Note: the PDK is modified. The flow below ran on ASAP7 with modified .lib files, in which the cells' delays, pin capacitances and power were randomly rescaled. The results are therefore not those of the original ASAP7. The other PDK files (.lef, .gds, wire RC) are unchanged.

--- config.mk ---
export PLATFORM = asap7
export DESIGN_NAME = tkm_gate_sequencer
export DESIGN_NICKNAME = d
export VERILOG_FILES = /design/src/rtl/tkm_gate_pkg.sv /design/src/rtl/tkm_gate_bit.sv /design/src/rtl/tkm_gate_sequencer.sv
export SDC_FILE = /design/constraint.sdc
export NUM_CORES = 1
export LEC_CHECK = 0
export ABC_AREA = 1
export BUFFER_PORTS_ARGS = -buffer_cell BUFx2_ASAP7_75t_R
export CAP_MARGIN = 40
export CORE_ASPECT_RATIO = 0.8
export CORE_MARGIN = 1
export CORE_UTILIZATION = 51
export CORNER = WC
export DETAILED_ROUTE_END_ITERATION = 10
export HOLD_SLACK_MARGIN = 2.0
export PLACE_DENSITY = 0.78
export SLEW_MARGIN = 15
export SYNTH_ARGS = -nofsm -noshare
export SYNTH_HDL_FRONTEND = slang
export SYNTH_SLANG_ARGS = --single-unit
export WC_NLDM_LIB_FILES = /design/modified/asap7sc7p5t_AO_RVT_SS_nldm_211120.lib /design/modified/asap7sc7p5t_INVBUF_RVT_SS_nldm_220122.lib /design/modified/asap7sc7p5t_OA_RVT_SS_nldm_211120.lib /design/modified/asap7sc7p5t_SIMPLE_RVT_SS_nldm_211120.lib /design/modified/asap7sc7p5t_SEQ_RVT_SS_nldm_220123.lib
--- constraint.sdc ---
# times in ps, capacitances in fF
create_clock -name clk -period 629 [get_ports clk]
set_input_delay 62.9 -clock clk [delete_from_list [all_inputs] [get_ports clk]]
set_output_delay 62.9 -clock clk [all_outputs]
set_load 1 [all_outputs]
--- src/rtl/tkm_gate_pkg.sv ---
// tkm_gate_pkg: op codes and FSM states shared by the bit-serial gate sequencer
package tkm_gate_pkg;
  localparam logic [1:0] OP_XOR  = 2'b00;
  localparam logic [1:0] OP_AND  = 2'b01;
  localparam logic [1:0] OP_OR   = 2'b10;
  localparam logic [1:0] OP_NAND = 2'b11;
  typedef enum logic [1:0] {IDLE, RUN, DONE} state_t;
endpackage

--- src/rtl/tkm_gate_bit.sv ---
// tkm_gate_bit: 1-bit gate (a_bit, b_bit, op -> y) applying XOR/AND/OR/NAND
module tkm_gate_bit
  import tkm_gate_pkg::*;
(
  input  logic       a_bit,
  input  logic       b_bit,
  input  logic [1:0] op,
  output logic       y
);
  always_comb
    y = op == OP_XOR ? a_bit ^ b_bit :
        op == OP_AND ? a_bit & b_bit :
        op == OP_OR  ? a_bit | b_bit : ~(a_bit & b_bit);
endmodule

--- src/rtl/tkm_gate_sequencer.sv ---
// tkm_gate_sequencer: two-requester round-robin front end sequencing one gate bit LSB-first into a valid/ready result port
module tkm_gate_sequencer
  import tkm_gate_pkg::*;
#(
  parameter int WIDTH = 8,
  parameter int CNT_W = 8
) (
  input  logic             clk,
  input  logic             rst,
  input  logic             req0_valid,
  output logic             req0_ready,
  input  logic [WIDTH-1:0] req0_a,
  input  logic [WIDTH-1:0] req0_b,
  input  logic [1:0]       req0_op,
  input  logic             req1_valid,
  output logic             req1_ready,
  input  logic [WIDTH-1:0] req1_a,
  input  logic [WIDTH-1:0] req1_b,
  input  logic [1:0]       req1_op,
  output logic             rsp_valid,
  input  logic             rsp_ready,
  output logic [WIDTH-1:0] rsp_data,
  output logic             rsp_id,
  output logic             busy,
  output logic [CNT_W-1:0] op_count
);
  localparam int CW = WIDTH > 1 ? $clog2(WIDTH) : 1;
  state_t state_q, state_d;
  logic rr_q, rr_d, id_q, id_d, gnt1, last, y;
  logic [WIDTH-1:0] a_q, a_d, b_q, b_d, sr_q, sr_d, data_q, data_d;
  logic [1:0] op_q, op_d;
  logic [CW-1:0] cnt_q, cnt_d;
  logic [CNT_W-1:0] ops_q, ops_d;
  tkm_gate_bit u_bit (
    .a_bit (a_q[cnt_q]),
    .b_bit (b_q[cnt_q]),
    .op    (op_q),
    .y     (y)
  );
  always_comb begin
    gnt1       = req1_valid && (!req0_valid || rr_q);
    req0_ready = state_q == IDLE && req0_valid && !gnt1;
    req1_ready = state_q == IDLE && gnt1;
    last       = cnt_q == CW'(WIDTH - 1);
    state_d    = state_q;
    rr_d       = rr_q;
    id_d       = id_q;
    a_d        = a_q;
    b_d        = b_q;
    op_d       = op_q;
    sr_d       = sr_q;
    cnt_d      = cnt_q;
    data_d     = data_q;
    ops_d      = ops_q;
    case (state_q)
      IDLE: if (req0_ready || req1_ready) begin
        a_d     = gnt1 ? req1_a : req0_a;
        b_d     = gnt1 ? req1_b : req0_b;
        op_d    = gnt1 ? req1_op : req0_op;
        id_d    = gnt1;
        rr_d    = !gnt1;
        sr_d    = '0;
        cnt_d   = '0;
        state_d = RUN;
      end
      RUN: begin
        sr_d[cnt_q] = y;
        cnt_d       = last ? '0 : cnt_q + CW'(1);
        data_d      = last ? sr_d : data_q;
        state_d     = last ? DONE : RUN;
      end
      DONE: if (rsp_ready) begin
        ops_d   = ops_q + CNT_W'(1);
        state_d = IDLE;
      end
      default: state_d = IDLE;
    endcase
  end
  always_ff @(posedge clk)
    if (rst) begin
      state_q <= IDLE;
      rr_q    <= 1'b0;
      id_q    <= 1'b0;
      a_q     <= '0;
      b_q     <= '0;
      op_q    <= '0;
      sr_q    <= '0;
      cnt_q   <= '0;
      data_q  <= '0;
      ops_q   <= '0;
    end else begin
      state_q <= state_d;
      rr_q    <= rr_d;
      id_q    <= id_d;
      a_q     <= a_d;
      b_q     <= b_d;
      op_q    <= op_d;
      sr_q    <= sr_d;
      cnt_q   <= cnt_d;
      data_q  <= data_d;
      ops_q   <= ops_d;
    end
  assign rsp_valid = state_q == DONE;
  assign busy      = state_q != IDLE;
  assign rsp_data  = data_q;
  assign rsp_id    = id_q;
  assign op_count  = ops_q;
endmodule

--- asap7_excerpts/config.mk ---
# Some lines of asap7/config.mk
# A value set with ?= is a default, which the design's own settings replace.
export DONT_USE_CELLS          = *x1p*_ASAP7* *xp*_ASAP7*
export DONT_USE_CELLS          += SDF* ICG*
export IO_PLACER_H             ?= M4
export IO_PLACER_V             ?= M5
export MIN_ROUTING_LAYER       ?= M2
export MIN_CLK_ROUTING_LAYER   ?= M4
export MAX_ROUTING_LAYER       ?= M7
--- asap7_excerpts/tech.lef ---
# Some lines of asap7/lef/asap7_tech_1x_201209.lef
LAYER M1
  TYPE ROUTING ;
  DIRECTION VERTICAL ;
  PITCH 0.036 ;
  WIDTH 0.018 ;
END M1
LAYER M2
  TYPE ROUTING ;
  DIRECTION HORIZONTAL ;
  WIDTH 0.018 ;
  PITCH 0.045 0.036 ;
END M2
LAYER M3
  TYPE ROUTING ;
  DIRECTION VERTICAL ;
  PITCH 0.036 ;
  WIDTH 0.018 ;
END M3
LAYER M4
  TYPE ROUTING ;
  DIRECTION HORIZONTAL ;
  PITCH 0.048 ;
  WIDTH 0.024 ;
END M4
LAYER M5
  TYPE ROUTING ;
  DIRECTION VERTICAL ;
  PITCH 0.048 ;
  WIDTH 0.024 ;
END M5
LAYER M6
  TYPE ROUTING ;
  DIRECTION HORIZONTAL ;
  PITCH 0.064 ;
  WIDTH 0.032 ;
END M6
LAYER M7
  TYPE ROUTING ;
  DIRECTION VERTICAL ;
  PITCH 0.064 ;
  WIDTH 0.032 ;
  TYPE ROUTING ;
  DIRECTION VERTICAL ;
END M7
# Some lines of asap7/lef/asap7sc7p5t_28_R_1x_220121a.lef
SITE asap7sc7p5t
  CLASS CORE ;
  SIZE 0.054 BY 0.270 ;
END asap7sc7p5t
--- asap7_excerpts/setRC.tcl ---
# Some lines of asap7/setRC.tcl
# kohm/um and fF/um, for estimates until the routed wires are extracted.
set_layer_rc -layer M2 -resistance 4.62311E-02 -capacitance 1.84542E-01
set_layer_rc -layer M3 -resistance 3.63251E-02 -capacitance 1.53955E-01
set_layer_rc -layer M4 -resistance 2.03083E-02 -capacitance 1.89434E-01
set_layer_rc -layer M5 -resistance 1.93005E-02 -capacitance 1.71593E-01
set_layer_rc -layer M6 -resistance 1.18619E-02 -capacitance 1.76146E-01
set_layer_rc -layer M7 -resistance 1.25311E-02 -capacitance 1.47030E-01
set_wire_rc -signal -resistance 3.23151E-02 -capacitance 1.73323E-01
set_wire_rc -clock -resistance 5.13971E-02 -capacitance 1.44549E-01
--- asap7_excerpts/modified/cells.lib ---
/* Modified .lib (not the original ASAP7 values) */
/* An excerpt, not the whole library; the values are the modified ones that the flow read. It holds,
   for a selection of cell families, the type with the most total area after synthesis (run 1). Some
   cells of the worst setup path after layout (run 1) are included. Some of that path's arcs have
   their delay table, with only the index points near the path's slews and loads. The other tables
   are samples, cut to their first index points. All files have the units and conditions of the
   first. Other cells, attributes and tables are omitted. */
/* /design/modified/asap7sc7p5t_AO_RVT_SS_nldm_211120.lib (modified) */
library (asap7sc7p5t_AO_RVT_SS_nldm_211120) {
  delay_model : table_lookup;
  capacitive_load_unit (1,ff);
  leakage_power_unit : "1pW";
  time_unit : "1ps";
  voltage_unit : "1V";
  nom_voltage : 0.63;
  lu_table_template (delay_template_7x7_x1) {
    variable_1 : input_net_transition;
    variable_2 : total_output_net_capacitance;
  }
  cell (AOI21x1_ASAP7_75t_R) {
    area : 0.11664;
    leakage_power () {
      value : 1338.49;
    }
    pin (Y) {
      direction : output;
      function : "(!A1 * !B) + (!A2 * !B)";
      max_capacitance : 23.04;
      timing () {
        related_pin : "A2";
        timing_sense : negative_unate;
        timing_type : combinational;
        cell_rise (delay_template_7x7_x1) {
          index_1 ("20, 40, 80");
          index_2 ("0.72, 1.44");
          values ( \
            "24.4687, 30.4771", \
            "29.6947, 36.6564", \
            "36.7672, 45.4466" \
          );
        }
      }
    }
    pin (A1) {
      direction : input;
      capacitance : 0.741204;
    }
    pin (A2) {
      direction : input;
      capacitance : 0.637453;
    }
    pin (B) {
      direction : input;
      capacitance : 0.767772;
    }
  }
}
/* /design/modified/asap7sc7p5t_INVBUF_RVT_SS_nldm_220122.lib (modified) */
library (asap7sc7p5t_INVBUF_RVT_SS_nldm_211120) {
  lu_table_template (delay_template_7x7_x1) {
    variable_1 : input_net_transition;
    variable_2 : total_output_net_capacitance;
  }
  power_lut_template (power_template_7x7_x1) {
    variable_1 : input_transition_time;
    variable_2 : total_output_net_capacitance;
  }
  cell (BUFx2_ASAP7_75t_R) {
    area : 0.0729;
    leakage_power () {
      value : 2451.67;
    }
    pin (Y) {
      direction : output;
      function : "A";
      max_capacitance : 92.16;
      internal_power () {
        related_pin : "A";
        rise_power (power_template_7x7_x1) {
          index_1 ("5, 10");
          index_2 ("1.44, 2.88, 5.76");
          values ( \
            "0.112286, 0.1174, 0.121403", \
            "0.110734, 0.115677, 0.119722" \
          );
        }
      }
    }
    pin (A) {
      direction : input;
      capacitance : 0.460915;
    }
  }
  cell (BUFx6f_ASAP7_75t_R) {
    area : 0.1458;
    pin (Y) {
      direction : output;
      function : "A";
      max_capacitance : 184.32;
      timing () {
        related_pin : "A";
        timing_sense : positive_unate;
        timing_type : combinational;
        cell_fall (delay_template_7x7_x1) {
          index_1 ("80, 160, 320");
          index_2 ("2.88, 5.76, 11.52");
          values ( \
            "74.6877, 80.6594, 90.3597", \
            "96.4738, 103.072, 113.446", \
            "124.225, 131.692, 143.229" \
          );
        }
      }
    }
    pin (A) {
      direction : input;
      capacitance : 1.01851;
    }
  }
  cell (INVx1_ASAP7_75t_R) {
    area : 0.04374;
    leakage_power () {
      value : 544.512;
    }
    pin (Y) {
      direction : output;
      function : "!A";
      max_capacitance : 46.08;
    }
    pin (A) {
      direction : input;
      capacitance : 0.555615;
    }
  }
  cell (INVx6_ASAP7_75t_R) {
    area : 0.11664;
    pin (Y) {
      direction : output;
      function : "!A";
      max_capacitance : 368.64;
      timing () {
        related_pin : "A";
        timing_sense : negative_unate;
        timing_type : combinational;
        cell_rise (delay_template_7x7_x1) {
          index_1 ("20, 40");
          index_2 ("5.76, 11.52");
          values ( \
            "25.4524, 35.11", \
            "33.921, 46.5532" \
          );
        }
      }
    }
    pin (A) {
      direction : input;
      capacitance : 3.10263;
    }
  }
}
/* /design/modified/asap7sc7p5t_OA_RVT_SS_nldm_211120.lib (modified) */
library (asap7sc7p5t_OA_RVT_SS_nldm_211120) {
  lu_table_template (delay_template_7x7_x1) {
    variable_1 : input_net_transition;
    variable_2 : total_output_net_capacitance;
  }
  power_lut_template (power_template_7x7_x1) {
    variable_1 : input_transition_time;
    variable_2 : total_output_net_capacitance;
  }
  cell (OA21x2_ASAP7_75t_R) {
    area : 0.10206;
    leakage_power () {
      value : 1996.54;
    }
    pin (Y) {
      direction : output;
      function : "(A1 * B) + (A2 * B)";
      max_capacitance : 92.16;
      internal_power () {
        related_pin : "B";
        when : "(!A1 * A2)";
        rise_power (power_template_7x7_x1) {
          index_1 ("5, 10, 20");
          index_2 ("1.44, 2.88");
          values ( \
            "0.130771, 0.136516", \
            "0.128942, 0.134484", \
            "0.125851, 0.13087" \
          );
        }
      }
    }
    pin (A1) {
      direction : input;
      capacitance : 0.364234;
    }
    pin (A2) {
      direction : input;
      capacitance : 0.385476;
    }
    pin (B) {
      direction : input;
      capacitance : 0.377442;
    }
  }
  cell (OAI21x1_ASAP7_75t_R) {
    area : 0.11664;
    pin (Y) {
      direction : output;
      function : "(!A1 * !A2) + (!B)";
      max_capacitance : 46.08;
      timing () {
        related_pin : "A1";
        timing_sense : negative_unate;
        timing_type : combinational;
        cell_fall (delay_template_7x7_x1) {
          index_1 ("40, 80");
          index_2 ("1.44, 2.88");
          values ( \
            "34.0177, 45.2949", \
            "43.7511, 57.5583" \
          );
        }
      }
    }
    pin (A1) {
      direction : input;
      capacitance : 0.73005;
    }
    pin (A2) {
      direction : input;
      capacitance : 0.620801;
    }
    pin (B) {
      direction : input;
      capacitance : 0.828968;
    }
  }
}
/* /design/modified/asap7sc7p5t_SIMPLE_RVT_SS_nldm_211120.lib (modified) */
library (asap7sc7p5t_SIMPLE_RVT_SS_nldm_211120) {
  lu_table_template (delay_template_7x7_x1) {
    variable_1 : input_net_transition;
    variable_2 : total_output_net_capacitance;
  }
  cell (AND3x1_ASAP7_75t_R) {
    area : 0.08748;
    leakage_power () {
      value : 1402.25;
    }
    pin (Y) {
      direction : output;
      function : "(A * B * C)";
      max_capacitance : 46.08;
      timing () {
        related_pin : "A";
        timing_sense : positive_unate;
        timing_type : combinational;
        cell_rise (delay_template_7x7_x1) {
          index_1 ("5, 10, 20");
          index_2 ("0.72, 1.44");
          values ( \
            "38.1883, 45.1354", \
            "39.6298, 46.5359", \
            "42.9341, 49.8604" \
          );
        }
      }
    }
    pin (A) {
      direction : input;
      capacitance : 0.411501;
    }
    pin (B) {
      direction : input;
      capacitance : 0.38335;
    }
    pin (C) {
      direction : input;
      capacitance : 0.382757;
    }
  }
  cell (NAND2x1_ASAP7_75t_R) {
    area : 0.08748;
    leakage_power () {
      value : 1030.1;
    }
    pin (Y) {
      direction : output;
      function : "(!A) + (!B)";
      max_capacitance : 46.08;
      timing () {
        related_pin : "B";
        timing_sense : negative_unate;
        timing_type : combinational;
        cell_fall (delay_template_7x7_x1) {
          index_1 ("20, 40");
          index_2 ("0.72, 1.44");
          values ( \
            "17.3384, 21.9979", \
            "22.3802, 28.7787" \
          );
        }
      }
    }
    pin (A) {
      direction : input;
      capacitance : 0.804662;
    }
    pin (B) {
      direction : input;
      capacitance : 0.804266;
    }
  }
  cell (NOR2x1_ASAP7_75t_R) {
    area : 0.08748;
    leakage_power () {
      value : 987.347;
    }
    pin (Y) {
      direction : output;
      function : "(!A * !B)";
      max_capacitance : 46.08;
      timing () {
        related_pin : "B";
        timing_sense : negative_unate;
        timing_type : combinational;
        cell_fall (delay_template_7x7_x1) {
          index_1 ("80, 160");
          index_2 ("0.72, 1.44, 2.88");
          values ( \
            "49.0933, 61.9884, 81.6196", \
            "67.6521, 85.2414, 112.905" \
          );
        }
      }
    }
    pin (A) {
      direction : input;
      capacitance : 0.893195;
    }
    pin (B) {
      direction : input;
      capacitance : 0.907871;
    }
  }
  cell (OR2x2_ASAP7_75t_R) {
    area : 0.08748;
    pin (Y) {
      direction : output;
      function : "(A) + (B)";
      max_capacitance : 92.16;
      timing () {
        related_pin : "B";
        timing_sense : positive_unate;
        timing_type : combinational;
        cell_rise (delay_template_7x7_x1) {
          index_1 ("40, 80");
          index_2 ("1.44, 2.88");
          values ( \
            "43.8938, 50.0637", \
            "56.1086, 62.542" \
          );
        }
      }
    }
    pin (A) {
      direction : input;
      capacitance : 0.307472;
    }
    pin (B) {
      direction : input;
      capacitance : 0.316434;
    }
  }
  cell (OR3x1_ASAP7_75t_R) {
    area : 0.08748;
    leakage_power () {
      value : 1321.91;
    }
    pin (Y) {
      direction : output;
      function : "(A) + (B) + (C)";
      max_capacitance : 46.08;
    }
    pin (A) {
      direction : input;
      capacitance : 0.356966;
    }
    pin (B) {
      direction : input;
      capacitance : 0.332087;
    }
    pin (C) {
      direction : input;
      capacitance : 0.332426;
    }
  }
  cell (XOR2x2_ASAP7_75t_R) {
    area : 0.16038;
    leakage_power () {
      value : 2567.39;
    }
    pin (Y) {
      direction : output;
      function : "(A * !B) + (!A * B)";
      max_capacitance : 92.16;
      timing () {
        related_pin : "A";
        timing_sense : positive_unate;
        timing_type : combinational;
        when : "!B";
        cell_rise (delay_template_7x7_x1) {
          index_1 ("5, 10");
          index_2 ("1.44, 2.88, 5.76");
          values ( \
            "46.9751, 55.6577, 70.6178", \
            "49.0464, 57.7104, 72.6599" \
          );
        }
      }
    }
    pin (A) {
      direction : input;
      capacitance : 0.652386;
    }
    pin (B) {
      direction : input;
      capacitance : 0.69389;
    }
  }
}
/* /design/modified/asap7sc7p5t_SEQ_RVT_SS_nldm_220123.lib (modified) */
library (asap7sc7p5t_SEQ_RVT_SS_nldm_220123) {
  lu_table_template (delay_template_7x7) {
    variable_1 : input_net_transition;
    variable_2 : total_output_net_capacitance;
  }
  power_lut_template (passive_power_template_7x1) {
    variable_1 : input_transition_time;
  }
  cell (DFFHQNx1_ASAP7_75t_R) {
    area : 0.2916;
    leakage_power () {
      value : 3494.55;
    }
    pin (QN) {
      direction : output;
      function : "IQN";
      max_capacitance : 46.08;
    }
    pin (CLK) {
      direction : input;
      capacitance : 0.451104;
      internal_power () {
        when : "(!D * !QN)";
        fall_power (passive_power_template_7x1) {
          index_1 ("5, 10");
          values ( \
            "0.424224, 0.422247" \
          );
        }
      }
    }
    pin (D) {
      direction : input;
      capacitance : 0.529973;
    }
    ff (IQN,IQNN) {
      clocked_on : "CLK";
      next_state : "!D";
    }
  }
  cell (DFFHQNx2_ASAP7_75t_R) {
    area : 0.30618;
    pin (QN) {
      direction : output;
      function : "IQN";
      max_capacitance : 92.16;
      timing () {
        related_pin : "CLK";
        timing_sense : non_unate;
        timing_type : rising_edge;
        cell_fall (delay_template_7x7) {
          index_1 ("80, 160");
          index_2 ("1.44, 2.88");
          values ( \
            "209.013, 226.978", \
            "237.305, 255.284" \
          );
        }
      }
    }
    pin (CLK) {
      direction : input;
      capacitance : 0.452652;
    }
    pin (D) {
      direction : input;
      capacitance : 0.530331;
    }
    ff (IQN,IQNN) {
      clocked_on : "CLK";
      next_state : "!D";
    }
  }
}
The following results are with the modified .lib, not the original.
The excerpt's cells in the synthesized netlist (run 1)
cells by type
  cell              number  area of all instances (µm²)
  DFFHQNx1          48      13.997
  OA21x2            34      3.470
  BUFx2             45      3.280
  AOI21x1           25      2.916
  INVx1             51      2.231
  NOR2x1            24      2.100
  NAND2x1           20      1.750
  AND3x1            18      1.575
  OAI21x1           12      1.400
  OR3x1             7       0.612
  OR2x2             4       0.350
  BUFx6f            2       0.292
  XOR2x2            1       0.160
  other types (15)  89      9.725
  total             380     43.857

Cell delays on the worst setup path of the routed design (run 1)
Extracted parasitics: loads include the wires, and delays are computed at the effective capacitance, not at the whole load.

launch
  kind = register to register
  launch clock arrival = 147.1 ps

arcs
  cell      pins       edge in and out  wire delay to the input (ps)  slew at the input (ps)  fanout  load (fF)  cell delay (ps)  arrival at the output (ps)
  DFFHQNx2  CLK -> QN  rise -> fall     0.0                           114.0                   2       2.11       229.3            376.4
  BUFx6f    A -> Y     fall -> fall     0.1                           81.9                    2       3.74       76.9             453.4
  INVx6     A -> Y     fall -> rise     0.3                           27.2                    7       7.38       31.2             484.8
  NAND2x1   B -> Y     rise -> fall     1.0                           39.3                    1       0.74       22.4             508.2
  AOI21x1   A2 -> Y    fall -> rise     0.1                           23.7                    1       0.84       26.5             534.8
  OAI21x1   A1 -> Y    rise -> fall     0.1                           46.5                    2       1.65       37.3             572.1
  NAND2x1   A -> Y     fall -> rise     0.1                           61.0                    3       2.13       55.7             627.8
  OR2x2     B -> Y     rise -> rise     0.1                           64.0                    1       0.77       48.3             676.2
  AOI21x1   A1 -> Y    rise -> fall     0.0                           16.6                    8       6.51       52.0             728.3
  AOI211x1  B -> Y     fall -> rise     0.6                           97.5                    2       2.03       64.7             793.5
  NOR2x1    B -> Y     rise -> fall     0.2                           91.4                    1       0.69       51.1             844.9
  AOI21x1   A2 -> Y    fall -> rise     0.0                           50.8                    1       0.77       32.1             877.0

at the end point
  arrival time = 877.1 ps
  required time = 743.0 ps
  path slack = -134.1 ps

The following results are with the modified .lib, not the original.
==> flow_summary.ini, run 1 <==
[power_and_ir_drop]
power_leakage_uw = 0.6591
internal_power_uw = 103.7
power_frac_seq_pct = 49.0
power.switching_uw = 47.28
sw_frac_of_total_pct = 31.18
power.clock.fraction_pct = 21.7
vdd_drop_max_v = 0.001135
pwr_density_cell_mw_per_mm2 = 2963
pwr-share-comb_pct = 29.3

[setup_path]
end_kind = register
cp.depth = 11
slowest_delay_ps = 229
critical-path-top-delay-family = flip-flops
cp_cell_sequence = BUFx6f > INVx6 > NAND2x1 > AOI21x1 > OAI21x1 > NAND2x1 > OR2x2 > AOI21x1 > AOI211x1 > NOR2x1 > AOI21x1
arrival_ps = 877
reg2regPathDepth = 11
cp-start-kind = register
crit_top_cell = AOI21x1
required_ps = 743
worst-path-buf-inv = 2
crit_fanout = 8
critPathKind = register to register
cp_slowest_cell = DFFHQNx2

[clock_tree]
numCtsBuffers = 5
cts.sinks = 48
cts_tree = done
clk_latency_ps = 153
htree_levels = 2
clock_path_buffers = 2
clkTransAtPathRegs_ps = 116
cts-root-buf = BUFx2

[final_layout]
nets = 487
final_cell_mix = BUFx2, INVx1, DFFHQNx1
multi_input_area_um2 = 23.31
layout-drive-gt1-share_pct = 46.31
final_common_cell = BUFx2
fillers = 463
antennaDiodeCount = 0
syn2layout_area_growth_pct = 16.65
regArea_um2 = 14.01
final_area_um2 = 51.16

[sta]
fmax_ghz = 1.310
fin_worst_skew_ps = 20.27
rsz0062_at_grt = true
setup_violations = 17
post-route-period-util_pct = 121.3
tightest_slew_ps = 159.5
period_needed_ps = 763.1
worst_slack_ps = -134.1
slew_headroom_pct = 50.15
report.final.hold_viol_count = 0
slew_violations = 0
final.setup.tns_ps = -1828

[logic_synthesis]
synthDistinctLibCells = 28
synth_top_area_share_pct = 31.91
synth_xor_area_share_pct = 0.3657
postSynthAreaPerCell_um2 = 0.1154
syn_nets = 421
synth-compound-area-share_pct = 34.44
yosys.area_share.simple_pct = 17.25
syn_area_um2 = 43.86
yosysTopAreaCell = DFFHQNx1
synth_area_leaders = DFFHQNx1, OA21x2, BUFx2
synth_fa_ha_area_share_pct = 0
yosysWarnings = 1
synth_comb_area_leader = compound AO/OA/AOI/OAI gates
synth-seq-cells = 48
ys_seq_area_share_pct = 31.91
syn_inst = 380

[floorplanning]
fp.dieH_um = 10.29
die_w_um = 12.37
core-area_um2 = 83.54
pin_count = 62
die_area_um2 = 127.3
initial_core_util_pct = 52.50
rows = 30

[detailed_routing]
routedWlPerCell_um = 1.633
drt_iter0_markers = 84
wl_m2_um = 329
vias_per_cell = 6.574
finalWirelength_um = 828
firstDrtPassIters = 4
vias = 3333
routed-wl-m3_um = 385
m4_length_um = 79
highest_layer = M5
ant_nets = 0
drc = 0

[grt]
groute.usage.overall_pct = 8.205
grt_pass1_wl_mm = 1.380
grt_pass1_vias = 3174
grt_max_degree = 27
grt_overflow = 0

[min_path]
holdPathStages = 4
hold_path_class = primary input to register

[placed_design]
port_buffers = 61
gp_congestion = 0.5353
hpwl_um = 603.7
postPlaceCellArea_um2 = 47.11

[run_status]
status = complete, but fails checks
violations = setup timing

[job]
maxCapViolCount = 0
tightest hold or removal path, cell delays in order:
cell	delay, ps
BUFx2	37
BUFx2	46
AO21x1	39
OA21x2	54
path summary, 6_finish.rpt:
check	slack [ps]	startpoint	to
hold reg to reg	162	rsp_data[1]	rsp_data[1]
hold / removal	11	req0_b[2]	b_q[2]
setup / recovery	-134	cnt_q[0]	rsp_data[2]
setup reg to reg	-134	cnt_q[0]	rsp_data[2]
power by group through the flow:
stage	clock [uW]	combinational, uW	sequential [uW]
3_3_place_gp	0	39.5	76.4
6_report	32.9	44.4	74.3
5_1_grt	35.0	46.9	74.7
2_1_floorplan	0	37.5	76.1
3_5_place_dp	0	40.1	76.4
4_1_cts	33.2	44.0	74.3
through the flow:
stage / total power, uW / cells / hold WS [ps] / setup WS [ps] / utilization (%)
2_1_floorplan: 113.7 / 380 / 132.8 / -82.57 / -
3_3_place_gp: 115.9 / 465 / 144.0 / -81.57 / 56.39
3_5_place_dp: 116.5 / 465 / 146.2 / -96.18 / 56.39
4_1_cts: 151.6 / 504 / 7.630 / -134.2 / 60.68
5_1_grt: 156.6 / 507 / 2.253 / -172.6 / 61.24
6_report: 151.6 / 507 / 11.25 / -134.1 / 61.24
registers in the layout, summed over array words and instances, names as in the netlist:
name,count
rr_q,1
rsp_data,8
op_q,2
cnt_q,3
op_count,8
a_q,8
rsp_id,1
b_q,8
state_q,2
sr_q,7
synthesized netlist by cell type:
cell type  count
NAND2x2        1
NAND2x1       20
OAI21x1       12
AO32x1         1
OA21x2        34
AND2x2        10
OR3x1          7
INVx5          1
OA211x2       24
BUFx12f        2
AOI211x1       7
AOI22x1        1
INVx1         51
AOI21x1       25
BUFx5          1
XOR2x2         1
AO22x2         1
BUFx2         45
NOR2x1        24
AO21x1        33
INVx3          1
NAND3x1        1
AND3x1        18
DFFHQNx1      48
BUFx6f         2
BUFx3          4
OR2x2          4
INVx2          1
layer usage:
layer,up-vias,GRT usage (%)
M6,0,0
M2,1755,19.25
M4,42,2.379
M7,-,0
M1,1362,-
M3,174,15.67
M5,0,2.748
final cells by class:
cell class,count,share of cell area [%]
Clock buffer,5,0.7125
Inverter,54,4.959
Multi-Input combinational cell,224,45.57
Clock inverter,3,0.5415
Tap cell,60,3.420
Sequential cell,48,27.39
Timing Repair Buffer,113,17.41
timing repair:
action	CTS	global route
setup buffers	6	2
pin swaps	3	4
resized for setup	19	2
endpoints found under the setup margin	35	18
hold buffers	24	1
cloned	1	0
endpoints found under the hold margin	28	1
cell families (layout without fill, tap and decap cells):
logic type	count (synthesis)	after routing
and+or+nand+nor	85	85
AOI/OAI and AO/OA	138	138
xor gates and xnor gates	1	1
buffers and inverters	108	175
DFF	48	48
(Power assumes the default switching activity.)
==> run 2: changes to the inputs <==
- SLEW_MARGIN: 15 -> 20
- SYNTH_HIERARCHICAL: default -> 1
- SYNTH_MINIMUM_KEEP_SIZE: default -> 0
The following results are with the modified .lib, not the original.
==> run 2 against run 1 <==
Net effect:
- area after synthesis rose by 1.1%
- global-route usage rose by 0.20 points
- register-to-register slack got worse by 35 ps
- the flow still finishes with violations (setup timing)
- worst hold slack got worse by 8.0 ps
- routed wire length rose by 1.8%
- highest routed layer unchanged
- largest cell class unchanged
- flip-flop and latch count did not move
- cell area rose by 12%
==> flow_summary.ini, run 2 <==
[detailed_routing]
drt_iter0_markers = 52
ant_nets = 0
m4_length_um = 70
firstDrtPassIters = 2
wl_m2_um = 340
routedWlPerCell_um = 1.500
vias_per_cell = 6.135
drc = 0
routed-wl-m3_um = 407
finalWirelength_um = 843
vias = 3448

[final_layout]
fillers = 402
final_common_cell = BUFx2
antennaDiodeCount = 0
final_cell_mix = BUFx2, AOI21x1, INVx1
syn2layout_area_growth_pct = 29.19
post-route-util_pct = 68.23
layout-drive-gt1-share_pct = 40.84
nets = 543

[grt]
grt_pass1_wl_mm = 1.470
grt_overflow = 0
grt_pass1_vias = 3409
grt_max_degree = 41
groute.usage.overall_pct = 8.408

[floorplanning]
die_area_um2 = 128.5
die_w_um = 12.43
fp.dieH_um = 10.34
core-area_um2 = 83.98
pin_count = 62
initial_core_util_pct = 52.81
rows = 30

[logic_synthesis]
synth_ff_type = DFFHQNx1
synth_common_cells = INVx1, AOI21x1, DFFHQNx1
synth-async-reset-ratio_pct = 0
synthDistinctLibCells = 27
synth_fa_ha_area_share_pct = 0
synth_area_leaders = DFFHQNx1, AOI21x1, AOI211x1
postSynthAreaPerCell_um2 = 0.1225
synth_top_area_share_pct = 31.56
syn_area_um2 = 44.35
yosysTopAreaCell = DFFHQNx1
synth_xor_area_share_pct = 0
post-synth-top-count-cell = INVx1
yosysWarnings = 33
syn_inst = 362
syn_nets = 403
synth_comb_area_leader = compound AO/OA/AOI/OAI gates
yosys.area_share.simple_pct = 21.30
ys_seq_area_share_pct = 31.56
synth-compound-area-share_pct = 35.37
synth-seq-cells = 48

[setup_path]
cp-start-kind = register
end_kind = register
required_ps = 734
arrival_ps = 902
critPathKind = register to register
r2r-start = cnt_q[0]
critPathLaunch = cnt_q[0]
crit_fanout = 5

[power_and_ir_drop]
total_power_uw = 147.4
power_leakage_uw = 0.7120
pwr_density_cell_mw_per_mm2 = 2573
vdd_drop_max_v = 0.001334

[clock_tree]
cts.sinks = 48
clock_path_buffers = 2
clk_latency_ps = 146
cts_tree = done
htree_levels = 2
clkTransAtPathRegs_ps = 114
cts-root-buf = BUFx2
numCtsBuffers = 5

[sta]
fin_worst_skew_ps = 18.05
period_needed_ps = 797.7
report.final.hold_viol_count = 0
worst_slack_ps = -168.7
tightest_slew_ps = 155.0
fmax_ghz = 1.254
rsz0062_at_grt = true
setup_violations = 15
slew_violations = 0
slew_headroom_pct = 51.56
post-route-period-util_pct = 126.8

[placed_design]
hpwl_um = 609.1
port_buffers = 61
gp_congestion = 0.5371

[job]
maxCapViolCount = 0

[min_path]
hp-start = req0_a[3]
hold_path_class = primary input to register

[run_status]
violations = setup timing
status = complete, but fails checks
[run 2: final timing paths]
| kind | to | slack, ps | cells after the start |
|---|---|---|---|
| worst max-delay path | sr_q[3] | -169 | 12 |
| worst min-delay path | a_q[3] | 3 | 6 |
| worst max register to register | sr_q[3] | -169 | 12 |
| worst min register to register | op_count[6] | 139 | 1 |
[run 2: logic make-up (layout without fill, tap and decap cells)]
kind of cell | after synthesis | after routing
DFF | 48 | 48
buffers and inverters | 91 | 231
and+or+nand+nor | 96 | 96
AOI/OAI and AO/OA | 127 | 127
[run 2: routing by layer]
| layer | share of wire [%] | up-vias | GRT usage [%] |
|---|---|---|---|
| M1 | - | 1461 | - |
| M2 | 40 | 1833 | 19.20 |
| M3 | 48 | 130 | 16.20 |
| M4 | 8.3 | 24 | 3.331 |
| M5 | 2.8 | 0 | 2.301 |
| M6 | 0 | 0 | 0 |
| M7 | 0 | - | 0 |
[run 2: through the flow]
stage               hold slack, ps  TNS, ps  worst slack, ps  std cells  area, um^2
global placement             117.3    -1369           -112.4        487       51.09
global route                 3.265    -2682           -198.8        562       57.30
floorplan                    68.35    -1136           -135.1        362       44.44
finish                       3.278    -2200           -168.7        562       57.30
CTS                          2.452    -2156           -165.2        562       56.99
detailed placement           117.4    -1594           -126.2        487       51.09
[run 2: report_power, final]
part,switching (uW),internal (uW)
logic,21.2,22.8
clock network,22.7,6.88
registers,1.67,71.5
total,45.6,101
[run 2: worst max-delay path: stages, from the launching register on]
cell and delay (ps):
DFFHQNx1 228, BUFx3 91, AO21x1 46, AO21x1 46
AOI22x1 37, OR2x2 51, OAI21x1 25, AOI22x1 47
INVx2 31, OR4x1 65, NAND2x1 38, NAND2x1 24
AOI21x1 26
[run 2: repair_timing]
| item | 4_1_cts | 5_1_grt |
|---|---|---|
| endpoints found under the setup margin | 19 | 31 |
| gates resized for setup | 8 | 12 |
| hold buffers | 62 | 0 |
| pin swaps | 20 | 20 |
| setup buffers | 6 | 1 |
| endpoints found under the hold margin | 44 | 0 |
[run 2: final cells by class]
type | instances | area [um^2] | area share [%]
sequential | 48 | 14.00 | 24.43
inverter | 66 | 3.018 | 5.267
clock buffer | 5 | 0.3645 | 0.6361
tap | 60 | 1.750 | 3.053
timing repair buffer | 158 | 12.48 | 21.78
clock inverter | 2 | 0.1604 | 0.2799
multi-input combinational | 223 | 25.53 | 44.55
==> run 3: changes to the inputs <==
==> constraint.sdc (replaced) <==
# times in ps, capacitances in fF
create_clock -name clk -period 629 [get_ports clk]
set_input_delay 62.9 -clock clk [delete_from_list [all_inputs] [get_ports clk]]
set_output_delay 62.9 -clock clk [all_outputs]
set_load 5 [all_outputs]
The following results are with the modified .lib, not the original.
==> run 3 against run 2 <==
Net effect:
- the flow still finishes with violations (setup timing)
- flip-flop and latch count unchanged
- via count increased by 2.2%
- clock skew increased by 2.3 ps
- maximum frequency decreased by 1.7%
- combinational power increased by 9.2%
- largest power group unchanged
- cell area increased by 4.5%
- core utilization increased by 3.0 points
- global-route usage increased by 0.35 points
- setup slack got worse by 14 ps
- non-clock buffer count increased by 18
==> flow_summary.ini, run 3 (synthesis results as in run 2) <==
[placed_design]
port_buffers = 61
gp_congestion = 0.5355
hpwl_um = 607.1
postPlaceCellArea_um2 = 51.09

[sta]
slew_violations = 0
post-route-period-util_pct = 129.0
slew_headroom_pct = 49.29
fin_worst_skew_ps = 20.33
tightest_slew_ps = 162.3
fmax_ghz = 1.233
period_needed_ps = 811.3
setup_violations = 27
rsz0062_at_grt = true
report.final.hold_viol_count = 0
worst_slack_ps = -182.3

[detailed_routing]
drc = 0
finalWirelength_um = 902
routedWlPerCell_um = 1.552
vias_per_cell = 6.064
vias = 3523
ant_nets = 0
drt_iter0_markers = 67
firstDrtPassIters = 2

[final_layout]
final_cell_mix = BUFx2, AOI21x1, INVx1
final_area_um2 = 59.85
final_common_cell = BUFx2
post-route-util_pct = 71.27
antennaDiodeCount = 0
syn2layout_area_growth_pct = 34.95
layout-drive-gt1-share_pct = 44.34
nets = 561

[setup_path]
cp-start-kind = register
end_kind = register
crit_fanout = 5
cp_slowest_cell = DFFHQNx1
slowest_delay_ps = 233
required_ps = 735
cp_cell_sequence = BUFx3 > AO21x1 > AO21x1 > AOI22x1 > OR2x2 > OAI21x1 > AOI22x1 > INVx2 > OR4x1 > NAND2x1 > NAND2x1 > AOI21x1
worst-path-buf-inv = 2
critPathKind = register to register
critical-path-top-delay-family = flip-flops
arrival_ps = 917

[grt]
grt_max_degree = 41
grt_pass1_vias = 3479
grt_overflow = 0
grt_pass1_wl_mm = 1.511
groute.usage.overall_pct = 8.758

[power_and_ir_drop]
vdd_drop_max_v = 0.001417
total_power_uw = 160.0
pwr_density_cell_mw_per_mm2 = 2674
power_leakage_uw = 0.7739

[clock_tree]
cts.sinks = 48
clock_path_buffers = 2
numCtsBuffers = 5
cts-root-buf = BUFx2
clkTransAtPathRegs_ps = 128
htree_levels = 2
cts_tree = done
clk_latency_ps = 152

[floorplanning]
initial_core_util_pct = 52.81
die_area_um2 = 128.5
core-area_um2 = 83.98
die_w_um = 12.43
pin_count = 62
fp.dieH_um = 10.34
rows = 30

[run_status]
status = complete, but fails checks
violations = setup timing

[job]
maxCapViolCount = 0

[min_path]
hold_path_class = primary input to register
## run 3: worst paths after layout
path,from,slack (ps),endpoint,depth (start not counted)
max,cnt_q[0],-182,sr_q[3],12
max reg2reg,cnt_q[0],-182,sr_q[3],12
min,req0_a[4],10,a_q[4],7
min reg2reg,op_count[6],139,op_count[6],1
## run 3: area by class of cell
cell class	instances	area, um^2
clock inverters	2	0.2041
well taps	60	1.750
flip-flops and latches	48	14.00
repair buffers	176	14.24
clock buffers	6	0.6269
multi-input cells	223	25.94
fillers	370	24.13
inverters	66	3.091
## run 3: what timing repair did
| item | 4_1_cts | 5_1_grt |
|---|---|---|
| endpoints found under the setup margin | 20 | 41 |
| gates cloned | 0 | 2 |
| hold buffers | 71 | 2 |
| pin swaps | 21 | 15 |
| setup buffers | 10 | 2 |
| resized for setup | 15 | 29 |
| endpoints found under the hold margin | 44 | 3 |
## run 3: metrics by stage
stage | hold WS [ps] | TNS [ps] | cells | setup slack [ps]
after floorplan | 68.35 | -1136 | 362 | -135.1
after detailed placement | 117.1 | -1623 | 487 | -128.0
after global routing | 6.965 | -3220 | 581 | -212.0
final | 9.705 | -2440 | 581 | -182.3
after global placement | 117.3 | -1369 | 487 | -112.4
after CTS | 3.018 | -2320 | 576 | -169.9
## run 3: per-layer routing
metal	track usage [%]	part of all wire [%]	up-vias	routed length [um]
M3	16.84	50	151	448
M5	2.045	2.3	0	21
M6	0	0	0	0
M2	20.10	40	1851	358
M7	0	0	-	0
M4	3.744	8.1	23	73
M1	-	-	1498	-
## run 3: power breakdown
part           total [uW]  internal (uW)  switching (uW)
registers            73.5           71.7            1.63
logic                48.7           24.5            23.6
clock network        37.8           13.0            24.8
## run 3: worst min-delay path, stage by stage
cell and delay [ps]:
BUFx2 37, INVx1 20, AOI21x1 17, AOI21x1 15, BUFx2 40, AND2x2 33, AOI211x1 17
